**src/rtl/counter_seq_pkg.sv**
```systemverilog
// Shared types and constants for the counter command sequencer.
//   cmd_op_e : command opcodes carried on cmd_op
//   state_e  : sequencer FSM states
//   DEFAULT_WIDTH : default counter/data width
package counter_seq_pkg;

  localparam int unsigned DEFAULT_WIDTH = 16;

  typedef enum logic [1:0] {
    OP_LOAD = 2'b00,
    OP_UP   = 2'b01,
    OP_DOWN = 2'b10,
    OP_GOTO = 2'b11
  } cmd_op_e;

  typedef enum logic [1:0] {
    S_IDLE,
    S_LOAD,
    S_RUN,
    S_DONE
  } state_e;

endpackage

```
**src/rtl/counter_cmd_sequencer_step_ctr.sv**
```systemverilog
// Remaining-step counter for the sequencer RUN phase.
// Ports:
//   clk, rst_  : clock, synchronous active-low reset (count cleared)
//   load       : load load_val (has priority over dec)
//   load_val   : step count to load
//   dec        : decrement by one (ignored when already zero)
//   zero       : count is zero
//   last       : count is one, i.e. the next decrement finishes the run
module cnt_seq_step_ctr #(
  parameter int unsigned WIDTH = 16
) (
  input  logic             clk,
  input  logic             rst_,
  input  logic             load,
  input  logic [WIDTH-1:0] load_val,
  input  logic             dec,
  output logic             zero,
  output logic             last
);

  logic [WIDTH-1:0] count;

  always_ff @(posedge clk) begin
    if (!rst_) begin
      count <= '0;
    end else if (load) begin
      count <= load_val;
    end else if (dec && !zero) begin
      count <= count - WIDTH'(1);
    end
  end

  assign zero = (count == '0);
  assign last = (count == WIDTH'(1));

endmodule

```
**src/rtl/counter_cmd_sequencer.sv**
```systemverilog
// Command sequencer driving the control pins of a loadable up/down counter.
// Accepts LOAD/UP/DOWN/GOTO commands over valid/ready and produces the
// counter's ld_cnt/updn_cnt/count_enb/data_in cycle-exactly.
// Ports:
//   clk, rst_            : clock, synchronous active-low reset
//   cmd_valid/cmd_ready  : command handshake (accepted only in IDLE)
//   cmd_op, cmd_arg      : opcode and argument (value / step count / target)
//   pause                : stalls counting while in RUN
//   cnt_q                : counter data_out feedback, used by GOTO
//   data_in, ld_cnt      : load value and active-low load strobe to counter
//   updn_cnt, count_enb  : count direction (1=up) and enable to counter
//   busy, done           : not-idle flag, one-cycle completion pulse
module counter_cmd_sequencer #(
  parameter int unsigned WIDTH = counter_seq_pkg::DEFAULT_WIDTH
) (
  input  logic             clk,
  input  logic             rst_,
  input  logic             cmd_valid,
  output logic             cmd_ready,
  input  logic [1:0]       cmd_op,
  input  logic [WIDTH-1:0] cmd_arg,
  input  logic             pause,
  input  logic [WIDTH-1:0] cnt_q,
  output logic [WIDTH-1:0] data_in,
  output logic             ld_cnt,
  output logic             updn_cnt,
  output logic             count_enb,
  output logic             busy,
  output logic             done
);

  import counter_seq_pkg::*;

  state_e           state;
  state_e           state_nxt;
  cmd_op_e          op;
  logic             accept;
  logic             goto_up;
  logic [WIDTH-1:0] goto_dist;
  logic [WIDTH-1:0] run_steps;
  logic             run_up;
  logic [WIDTH-1:0] data_q;
  logic             updn_q;
  logic             steps_zero;
  logic             steps_last;

  assign op     = cmd_op_e'(cmd_op);
  assign accept = cmd_valid && cmd_ready;

  // GOTO becomes a relative move: cnt_q is stable in IDLE, so the distance
  // computed at accept is exact.
  assign goto_up   = (cmd_arg >= cnt_q);
  assign goto_dist = goto_up ? (cmd_arg - cnt_q) : (cnt_q - cmd_arg);
  assign run_steps = (op == OP_GOTO) ? goto_dist : cmd_arg;
  assign run_up    = (op == OP_UP) || ((op == OP_GOTO) && goto_up);

  cnt_seq_step_ctr #(
    .WIDTH (WIDTH)
  ) u_step_ctr (
    .clk      (clk),
    .rst_     (rst_),
    .load     (accept && (op != OP_LOAD)),
    .load_val (run_steps),
    .dec      (count_enb),
    .zero     (steps_zero),
    .last     (steps_last)
  );

  always_comb begin
    state_nxt = state;
    case (state)
      S_IDLE: begin
        if (accept) begin
          if (op == OP_LOAD)           state_nxt = S_LOAD;
          else if (run_steps == '0)    state_nxt = S_DONE;
          else                         state_nxt = S_RUN;
        end
      end
      S_LOAD:  state_nxt = S_DONE;
      // Leave on the edge that consumes the final step so enables span
      // exactly N non-paused cycles.
      S_RUN: begin
        if (steps_zero || (count_enb && steps_last)) state_nxt = S_DONE;
      end
      S_DONE:  state_nxt = S_IDLE;
      default: state_nxt = S_IDLE;
    endcase
  end

  always_ff @(posedge clk) begin
    if (!rst_) begin
      state  <= S_IDLE;
      data_q <= '0;
      updn_q <= 1'b1;
    end else begin
      state <= state_nxt;
      if (accept && (op == OP_LOAD)) begin
        data_q <= cmd_arg;
      end else if (state == S_LOAD) begin
        data_q <= '0;
      end
      if (accept && (op != OP_LOAD)) begin
        updn_q <= run_up;
      end
    end
  end

  assign data_in   = data_q;
  assign ld_cnt    = (state != S_LOAD);
  assign updn_cnt  = updn_q;
  assign count_enb = (state == S_RUN) && !pause;
  assign busy      = (state != S_IDLE);
  assign done      = (state == S_DONE);
  assign cmd_ready = rst_ && (state == S_IDLE);

endmodule

```
**config.mk**
```make
export PLATFORM = ihp-sg13g2
export DESIGN_NAME = counter_cmd_sequencer
export DESIGN_NICKNAME = d
export VERILOG_FILES = /design/src/rtl/counter_seq_pkg.sv /design/src/rtl/counter_cmd_sequencer_step_ctr.sv /design/src/rtl/counter_cmd_sequencer.sv
export SDC_FILE = /design/constraint.sdc
export NUM_CORES = 1
export LEC_CHECK = 0
export ABC_CLOCK_PERIOD_IN_PS = 1700
export BUFFER_PORTS_ARGS = -buffer_cell sg13g2_buf_4
export CAP_MARGIN = 10
export CORE_ASPECT_RATIO = 0.9
export CORE_UTILIZATION = 45
export CTS_CLUSTER_DIAMETER = 200
export DETAILED_ROUTE_END_ITERATION = 7
export PLACE_DENSITY = 0.63
export SKIP_LAST_GASP = 1
export SYNTH_ARGS = -nofsm -noshare
export SYNTH_HDL_FRONTEND = slang
export SYNTH_SLANG_ARGS = --single-unit
```
**constraint.sdc**
```tcl
create_clock -name clk -period 1.7 [get_ports clk]
set_clock_uncertainty 0.05 [all_clocks]
set_input_delay 0 -clock clk [delete_from_list [all_inputs] [get_ports clk]]
set_output_delay 0 -clock clk [all_outputs]
set_load 0.02 [all_outputs]
```
# Word-level counts from Yosys, hierarchy flattened
# Index checks and enable logic that the tools add are counted.
[totals]
reg_bits = 35
[classes]
n_reduce_logical = 21
n_mux = 11
n_addsub = 3
n_eq_ne = 9
order_cmp = 1
[op_table]
columns = ["operator", "count"]
rows = [
  ["two-way mux 16 bit", 6],
  ["logical NOT 16 bit", 2],
  ["subtractor 16 bit", 2],
  ["== test 16 x 1 -> 1 bit, second input constant", 1],
  ["greater-or-equal comparator 16 bit", 1],
  ["subtractor 16 x 1 -> 16 bit, second input constant", 1],
  ["logical AND 1 bit", 8],
  ["one-hot mux 2 bit (4 select lines)", 1],
  ["nonzero test 2 bit", 4],
  ["== test 2 bit, second input constant", 3],
  ["two-way mux 2 bit", 3],
  ["== test 2 x 1 -> 1 bit, second input constant", 2],
  ["logical NOT 2 bit", 2],
  ["!= test 2 bit, second input constant", 2],
  ["logical NOT 1 bit", 2],
  ["logical OR 1 bit", 2],
  ["!= test 2 x 1 -> 1 bit, second input constant", 1],
  ["AND reduction 2 bit", 1],
  ["two-way mux 1 bit", 1],
]

# Depth between registers and ports, before layout
# Gate-level depths: netlist (run 1).
[logic_depth]
ltp_word = 8
ltp_mapped = 16
depth_no_buf = 12

# By module
# A second synthesis (run 1) with hierarchy kept.
[unflattened]
hier_cells = 629
area_unflattened_um2 = 7658.1
[modules_own_cells]
columns = ["mod", "seq_area_each_um2", "instances", "cells_per_inst", "area_per_inst_um2"]
rows = [
  ["counter_cmd_sequencer", 930.8, 1, 499, 5742.1],
  ["cnt_seq_step_ctr", 783.8, 1, 130, 1916.0],
]

# Worst setup path before layout (run 1)
# OpenSTA, ideal clock, no wires.
[synth_timing]
path_kind = "input-to-reg"
startpoint = "input port cnt_q[2]"
endpoint = "register state[0]"
arrival_ns = 1.661
path_buffers = 4
slack_ns = -0.140
t_required_ns = 1.521
stages = 16
cell_sequence = "buf_4 nand2b_2 o21ai_1 a221oi_1 o21ai_1 buf_4 a21oi_2 a21o_1 buf_2 buf_8 a221oi_1 or3_1 a21oi_1 nor4_2 nand4_1 o21ai_1"
[synth_between]
elab_chain_len = 8
[synth_lines]
columns = ["element", "line_no", "source"]
rows = [
  ["from (decl)", "counter_cmd_sequencer.sv:23", "input logic [WIDTH-1:0] cnt_q,"],
  ["subtractor 16 bit / greater-or-equal comparator 16 bit (equally long branches)", "counter_cmd_sequencer.sv:53, counter_cmd_sequencer.sv:52", ""],
  ["two-way mux 16 bit *", "counter_cmd_sequencer.sv:53", "assign goto_dist = goto_up ? (cmd_arg - cnt_q) : (cnt_q - cmd_arg);"],
  ["two-way mux 16 bit *", "counter_cmd_sequencer.sv:54", "assign run_steps = (op == OP_GOTO) ? goto_dist : cmd_arg;"],
  ["logical NOT 16 bit *", "counter_cmd_sequencer.sv:75", "else if (run_steps == '0) state_nxt = S_DONE;"],
  ["two-way mux 1 bit *", "counter_cmd_sequencer.sv:75", ""],
  ["two-way mux 2 bit *", "counter_cmd_sequencer.sv:74", "if (op == OP_LOAD) state_nxt = S_LOAD;"],
  ["two-way mux 2 bit *", "counter_cmd_sequencer.sv:73", "if (accept) begin"],
  ["one-hot mux 2 bit (4 select lines) *", "counter_cmd_sequencer.sv:71", "case (state)"],
  ["to (signal assigned)", "counter_cmd_sequencer.sv:96", "state <= state_nxt;"],
  ["to (decl)", "counter_cmd_sequencer.sv:34", "state_e state;"],
]
# Every way passes the cells marked *; elsewhere a longest branch is shown, timed or not. The select of a mux whose other input is x is not followed.
# A chain may end at the register's enable or synchronous reset.

# Final worst setup path (run 1)
[layout_timing]
startpoint = "input port cnt_q[1]"
endpoint = "register state[0]"
# The elaborated chain is that of the path after synthesis.

==> results of run 1 <==
[Yosys cell counts, types with 14 or more instances]
cell type  number
a21oi_1        54
nor2b_1        14
dfrbpq_1       35
nor3_1         39
buf_4          14
o21ai_1        49
a22oi_1        14
nand2b_1       24
xnor2_1        20
nor2_1         46
buf_1          22
a221oi_1       15
a21o_1         15
and2_1         18
nor4_1         16
nand2_1        72
inv_1          35
nand3_1        41
[final cells by class]
class | instances | area (um2) | share of cell area
tie cells | 35 | 254.0 | 0.02458
inverters | 35 | 190.5 | 0.01843
flip-flops and latches | 35 | 1715 | 0.1659
clock buffers | 9 | 130.6 | 0.01264
clock inverters | 5 | 27.22 | 0.002633
repair buffers | 288 | 2794 | 0.2704
multi-input cells | 512 | 5224 | 0.5054
[cell families after synthesis]
family,after synthesis,synth area share
AOI/OAI and AO/OA,150,0.2050
xor gates and xnor gates,26,0.05031
buffers and inverters,86,0.1016
DFF,35,0.2286
muxes,3,0.007256
other,1,0.0009674
and+or+nand+nor,333,0.4063
[flip-flops by register name (all words and copies together) (netlist names)]
signal            cells
data_in              16
state                 2
updn_cnt              1
u_step_ctr.count     16
[path summary, 6_finish.rpt]
check                                   end  slack (ns)
worst min register to register  data_in[11]        0.26
worst max-delay path               state[0]        -0.1
worst max register to register     state[0]        0.09
worst min-delay path             data_in[7]      -0.001
[cell usage in the layout (no fill, tap or decap), drive strengths merged]
| master | netlist | routed |
|---|---|---|
| a21o | 15 | 15 |
| and2 | 18 | 18 |
| nor2 | 47 | 47 |
| or3 | 6 | 6 |
| dfrbpq | 35 | 35 |
| and4 | 9 | 9 |
| a21oi | 57 | 57 |
| nand4 | 13 | 13 |
| a221oi | 15 | 15 |
| nand2 | 73 | 73 |
| nand3b | 5 | 5 |
| xor2 | 6 | 6 |
| mux2 | 3 | 3 |
| xnor2 | 20 | 20 |
| nor3 | 39 | 39 |
| or2 | 10 | 10 |
| or4 | 3 | 3 |
| a22oi | 14 | 14 |
| nor4 | 18 | 18 |
| dlygate4sd3 | 0 | 9 |
| and3 | 6 | 6 |
| buf | 51 | 288 |
| nor2b | 17 | 17 |
| tiehi | 1 | 35 |
| nand3 | 41 | 41 |
| nand2b | 28 | 28 |
| inv | 35 | 40 |
| o21ai | 49 | 49 |
[per-stage QoR]
stage                     power (mW)  setup TNS, ns
after global placement         2.087         -1.624
after global routing           2.742         -1.248
after detailed placement       2.109         -2.386
final                          2.598        -0.1012
after floorplan                1.784        -0.1207
after CTS                      2.541       -0.03612
[worst register-to-register path, delay by kind of cell (launching register included)]
kind,cells,stage delay [ns]
DFF,1,0.19
and+or+nand+nor,8,1.02
AOI/OAI and AO/OA,2,0.22
[timing repair]
item,4_1_cts,5_1_grt
endpoints found under the hold margin,11,0
pin swaps,25,49
resized for setup,10,30
setup endpoints to repair,2,16
setup buffers,18,17
hold buffers,9,0
[per-layer routing]
layer   vias to the layer above  track usage  wire length, um
Metal5                        -            0                0
Metal4                        0     0.003080              991
Metal3                      226       0.1556             8790
Metal2                     2426       0.2601            10440
Metal1                     2783            -                -
[power by group through the flow]
stage	combinational, mW	clock [mW]	sequential (mW)
detailed placement	0.883	0	1.23
finish	0.979	0.405	1.21
global placement	0.863	0	1.22
global route	1.08	0.445	1.22
CTS	0.917	0.412	1.21
floorplan	0.564	0	1.22
==> flow_metrics.py, run 1 <==
metrics = {
    "outcome": {
        "status": "finished with violations",
        "violations": "negative hold slack, negative setup slack",
    },
    "setup_path": {
        "critical_path.startpoint": "cnt_q[1]",
        "crit_fanout": 6,
        "crit_cells": 16,
        "required_ns": 1.75,
        "reg2regPathDepth": 10,
        "path_cells": "buf_4, buf_1, o21ai_1, a221oi_1, o21ai_1, buf_2, buf_2, buf_1, a21oi_1, or4_1, a22oi_1, nor3_2, xnor2_1, and4_1, nand4_1, o21ai_1",
        "reg2reg_from": "u_step_ctr.count[11]",
        "critPathBufInv": 5,
        "max_stage_delay_ns": 0.21,
        "cp_slowest_cell": "and4_1",
        "cp_common_cell": "o21ai_1",
        "critical_path_class": "primary input to register",
        "critPathTopFamily": "compound AO/OA/AOI/OAI gates",
        "worstSetupEndpointType": "register",
        "crit_arrival_ns": 1.85,
        "start_kind": "primary input",
    },
    "logic_synthesis": {
        "synth_cells": 634,
        "ys_top_cells_by_area": "dfrbpq_1 (23%), nand2_1 (7.0%), a21oi_1 (6.5%)",
        "ys_warn_count": 1,
        "synth_seq_cells": 35,
        "synth_top_area_frac": 0.2286,
        "ys_types": 37,
        "synth_top_area_cell": "dfrbpq_1",
        "synth_area_um2": 7503,
        "ys_seq_area_frac": 0.2286,
        "synth-main-ff-cell": "dfrbpq_1",
        "syn_avg_cell_area_um2": 11.83,
    },
    "sta": {
        "max_freq_mhz": 555.9,
        "min_period_ns": 1.799,
        "report.final.slew_viol_count": 0,
        "timing.final.hold_violations": 1,
        "post-route-period-util": 1.058,
        "fin_ws_ns": -0.09878,
        "slew_headroom": 0.8779,
        "setup_viol": 2,
        "rsz0062_at_grt": "true",
        "worstMarginPinSlew_ns": 0.3062,
        "drv_fanout": 0,
        "whs_ns": -0.0009762,
    },
    "floorplanning": {
        "row_count": 32,
        "die_h_um": 157.5,
        "die_w_um": 171.1,
        "die-area_um2": 26950,
        "coreArea_um2": 16430,
        "start_util": 0.4566,
        "taps": 0,
        "io_pins": 60,
    },
    "grt": {
        "track_usage": 0.1017,
        "grt_pass1_wl_um": 32130,
        "grt_overflow_total": 0,
        "grt_max_degree": 9,
        "grt_pass1_vias": 5373,
        "antenna_found_initial": 0,
    },
    "power_and_ir_drop": {
        "power_frac_seq": 0.467,
        "power.leakage_nw": 433.9,
        "clkPwrFrac": 0.156,
        "powerDensity_nw_per_um2": 251.4,
        "intPower_mw": 1.827,
        "p_sw_uw": 771.0,
        "ir_drop_mv": 11.88,
        "switching_share": 0.2967,
        "pwr-share-comb": 0.377,
    },
    "cells_and_area": {
        "final_core_util": 0.6290,
        "fillers": 937,
        "stdcell_count": 919,
        "diodes": 0,
        "areaGrowthSynthToFinish_pct": 37.75,
        "fin_area_um2": 10330,
        "nNetsFinal": 954,
        "drive_gt1_frac": 0.1502,
    },
    "placement": {
        "gp_congestion": 0.4882,
        "place.detailed.hpwl_um": 16220,
        "dpl-instance-area_um2": 9531,
        "place_ws_ns": -0.3186,
        "placedCellCount": 868,
        "portBuffers": 59,
    },
    "clock_tree": {
        "tritoncts": "done",
        "cts_inserted_buffers": 9,
        "cts.sinks": 35,
        "cts-root-buf": "buf_4",
        "path_clk_slew_ns": 0.04,
        "clkLatencyLatePin_ns": 0.23,
        "clockBufferDepth": 2,
        "cts_max_level": 3,
    },
    "min_path": {
        "hold_depth": 4,
        "worstHoldStart": "cmd_arg[7]",
        "min_path_type": "primary input to register",
    },
    "run": {
        "drv_cap": 0,
    },
    "route": {
        "drt-initial-drc-count": 366,
        "num_vias": 5435,
        "drt_wl_total_um": 20220,
        "routedWlPerCell_um": 22.00,
        "ant_nets": 0,
        "routed_via_density": 5.914,
        "first_pass_iters": 5,
        "drc": 0,
    },
}
Note: power is estimated with default switching activity, not from simulation.
==> run 2: changes to the inputs <==
PLACE_DENSITY = 0.66   (was 0.63)
==> run 2 against run 1 <==
  * The run still ends with negative hold slack, negative setup slack unresolved
  * Worst hold slack got worse by 0.0010 ns
  * Core utilization is 1.5 points lower
  * Setup slack lost 0.016 ns
  * Combinational power down 3.9%
  * Sequential share of layout area up 0.41 points
  * Cell area fell by 2.4%
  * Clock power about the same
  * Non-clock buffer count fell by 12
  * Die area did not move
  * Power down 1.4%
  * Clock-buffer cell count unchanged
  * Critical path type unchanged
  * Critical endpoint unchanged
  * Largest power group unchanged
  * Highest routed layer is now Metal5
==> flow_metrics.py, run 2 (synthesized netlist as in run 1, its figures left out) <==
metrics = {
    "outcome": {
        "status": "finished with violations",
        "violations": "negative hold slack, negative setup slack",
    },
    "grt": {
        "grt_max_degree": 9,
        "grt_overflow_total": 0,
        "grt_pass1_vias": 5183,
        "antenna_found_initial": 0,
        "track_usage": 0.09589,
        "grt_pass1_wl_um": 30460,
    },
    "route": {
        "drc": 0,
        "wl_metal4_um": 856,
        "routed_via_density": 5.884,
        "drt_wl_total_um": 19400,
        "first_pass_iters": 4,
        "wl_metal3_um": 8326,
        "routedWlPerCell_um": 21.38,
        "ant_nets": 0,
        "num_vias": 5337,
        "drt-initial-drc-count": 407,
        "wl_metal2_um": 10190,
    },
    "setup_path": {
        "r2r-end": "u_step_ctr.count[13]",
        "crit_arrival_ns": 1.86,
        "reg2regPathDepth": 12,
        "path_cells": "buf_4, buf_1, o21ai_1, a221oi_1, o21ai_1, a21oi_2, a21o_2, buf_2, a21oi_2, a221oi_1, or4_1, nor4_2, nand4_1, o21ai_1",
        "required_ns": 1.75,
        "worstSetupEndpointType": "register",
        "r2r_setup_slack_ns": 0.10,
        "cp_slowest_cell": "or4_1",
        "critical_path_class": "primary input to register",
        "crit_fanout": 8,
        "start_kind": "primary input",
        "max_stage_delay_ns": 0.24,
        "cp_common_cell": "o21ai_1",
        "reg2reg_from": "u_step_ctr.count[2]",
    },
    "run": {
        "drv_cap": 0,
    },
    "placement": {
        "gp_congestion": 0.5020,
        "place.detailed.hpwl_um": 15850,
        "portBuffers": 59,
        "dpl-instance-area_um2": 9513,
    },
    "power_and_ir_drop": {
        "total_power_mw": 2.561,
        "ir_drop_mv": 7.277,
        "powerDensity_nw_per_um2": 253.9,
        "power.leakage_nw": 443.2,
    },
    "sta": {
        "setup_viol": 2,
        "timing.final.hold_violations": 1,
        "post-route-period-util": 1.067,
        "max_freq_mhz": 551.2,
        "min_period_ns": 1.814,
        "rsz0062_at_grt": "true",
        "report.final.slew_viol_count": 0,
        "slew_headroom": 0.8778,
        "fin_ws_ns": -0.1143,
        "drv_fanout": 0,
        "whs_ns": -0.001989,
        "worstMarginPinSlew_ns": 0.3065,
    },
    "clock_tree": {
        "cts_inserted_buffers": 9,
        "cts-root-buf": "buf_4",
        "tritoncts": "done",
        "cts.sinks": 35,
        "clkLatencyLatePin_ns": 0.23,
        "path_clk_slew_ns": 0.04,
        "cts_max_level": 3,
        "clockBufferDepth": 2,
    },
    "cells_and_area": {
        "fin_area_um2": 10080,
        "drive_gt1_frac": 0.1433,
        "fillers": 955,
        "diodes": 0,
        "areaGrowthSynthToFinish_pct": 34.41,
        "mostFrequentLayoutCells": "buf_1 (186), nand2_1 (71), buf_4 (68)",
        "nNetsFinal": 942,
        "final_core_util": 0.6137,
        "layout_commonest_cell": "buf_1",
    },
    "floorplanning": {
        "die_w_um": 171.1,
        "die-area_um2": 26950,
        "start_util": 0.4566,
        "taps": 0,
        "row_count": 32,
        "io_pins": 60,
        "die_h_um": 157.5,
        "coreArea_um2": 16430,
    },
    "min_path": {
        "hold_depth": 4,
        "min_to": "updn_cnt",
        "worstHoldStart": "cmd_op[1]",
        "min_path_type": "primary input to register",
    },
}
run 2: worst max path at each step:
stage / startpoint / end / slack [ns]
2_1_floorplan: cnt_q[2] / state[0] / -0.12
3_3_place_gp: cmd_arg[0] / state[0] / -0.31
3_5_place_dp: cmd_arg[0] / state[0] / -0.34
4_1_cts: cnt_q[2] / state[0] / -0.04
5_1_grt: cnt_q[1] / state[0] / -0.20
6_report: cnt_q[1] / state[0] / -0.11
run 2: critical path: cells and delay by family:
kind            cells  cell delay (ns)
buf+inv             3             0.25
simple gates        3             0.53
compound gates      8             1.07
run 2: through the flow:
step | setup WS (ns) | TNS [ns] | instances
2_1_floorplan | -0.1207 | -0.1207 | 668
3_3_place_gp | -0.3094 | -1.980 | 868
3_5_place_dp | -0.3431 | -2.683 | 868
4_1_cts | -0.04129 | -0.04129 | 895
5_1_grt | -0.2008 | -0.8116 | 907
6_report | -0.1143 | -0.1522 | 907
run 2: where the power goes:
part	internal (mW)	switching, mW
clock network	0.203	0.204
registers	1.18	0.0283
logic	0.421	0.520
total	1.81	0.752
run 2: what timing repair did:
item | in CTS | in global routing
setup buffers | 8 | 13
resized for setup | 8 | 23
endpoints found under the hold margin | 7 | 1
hold buffers | 5 | 1
setup endpoints to repair | 4 | 15
pin swaps | 20 | 42
run 2: metal layers:
metal	share of wire	up-vias	GRT usage
Metal2	0.53	2366	0.2442
Metal3	0.43	215	0.1497
Metal5	0.00093	-	0
Metal4	0.044	2	0
Metal1	-	2754	-
run 2: area by class of cell:
type	instances	area, um2	share of cell area
Multi-Input combinational cell	512	5147	0.5104
Timing Repair Buffer	276	2618	0.2596
Sequential cell	35	1715	0.1700
Tie cell	35	254.0	0.02519
Inverter	35	192.3	0.01907
Clock buffer	9	130.6	0.01295
Clock inverter	5	27.22	0.002699
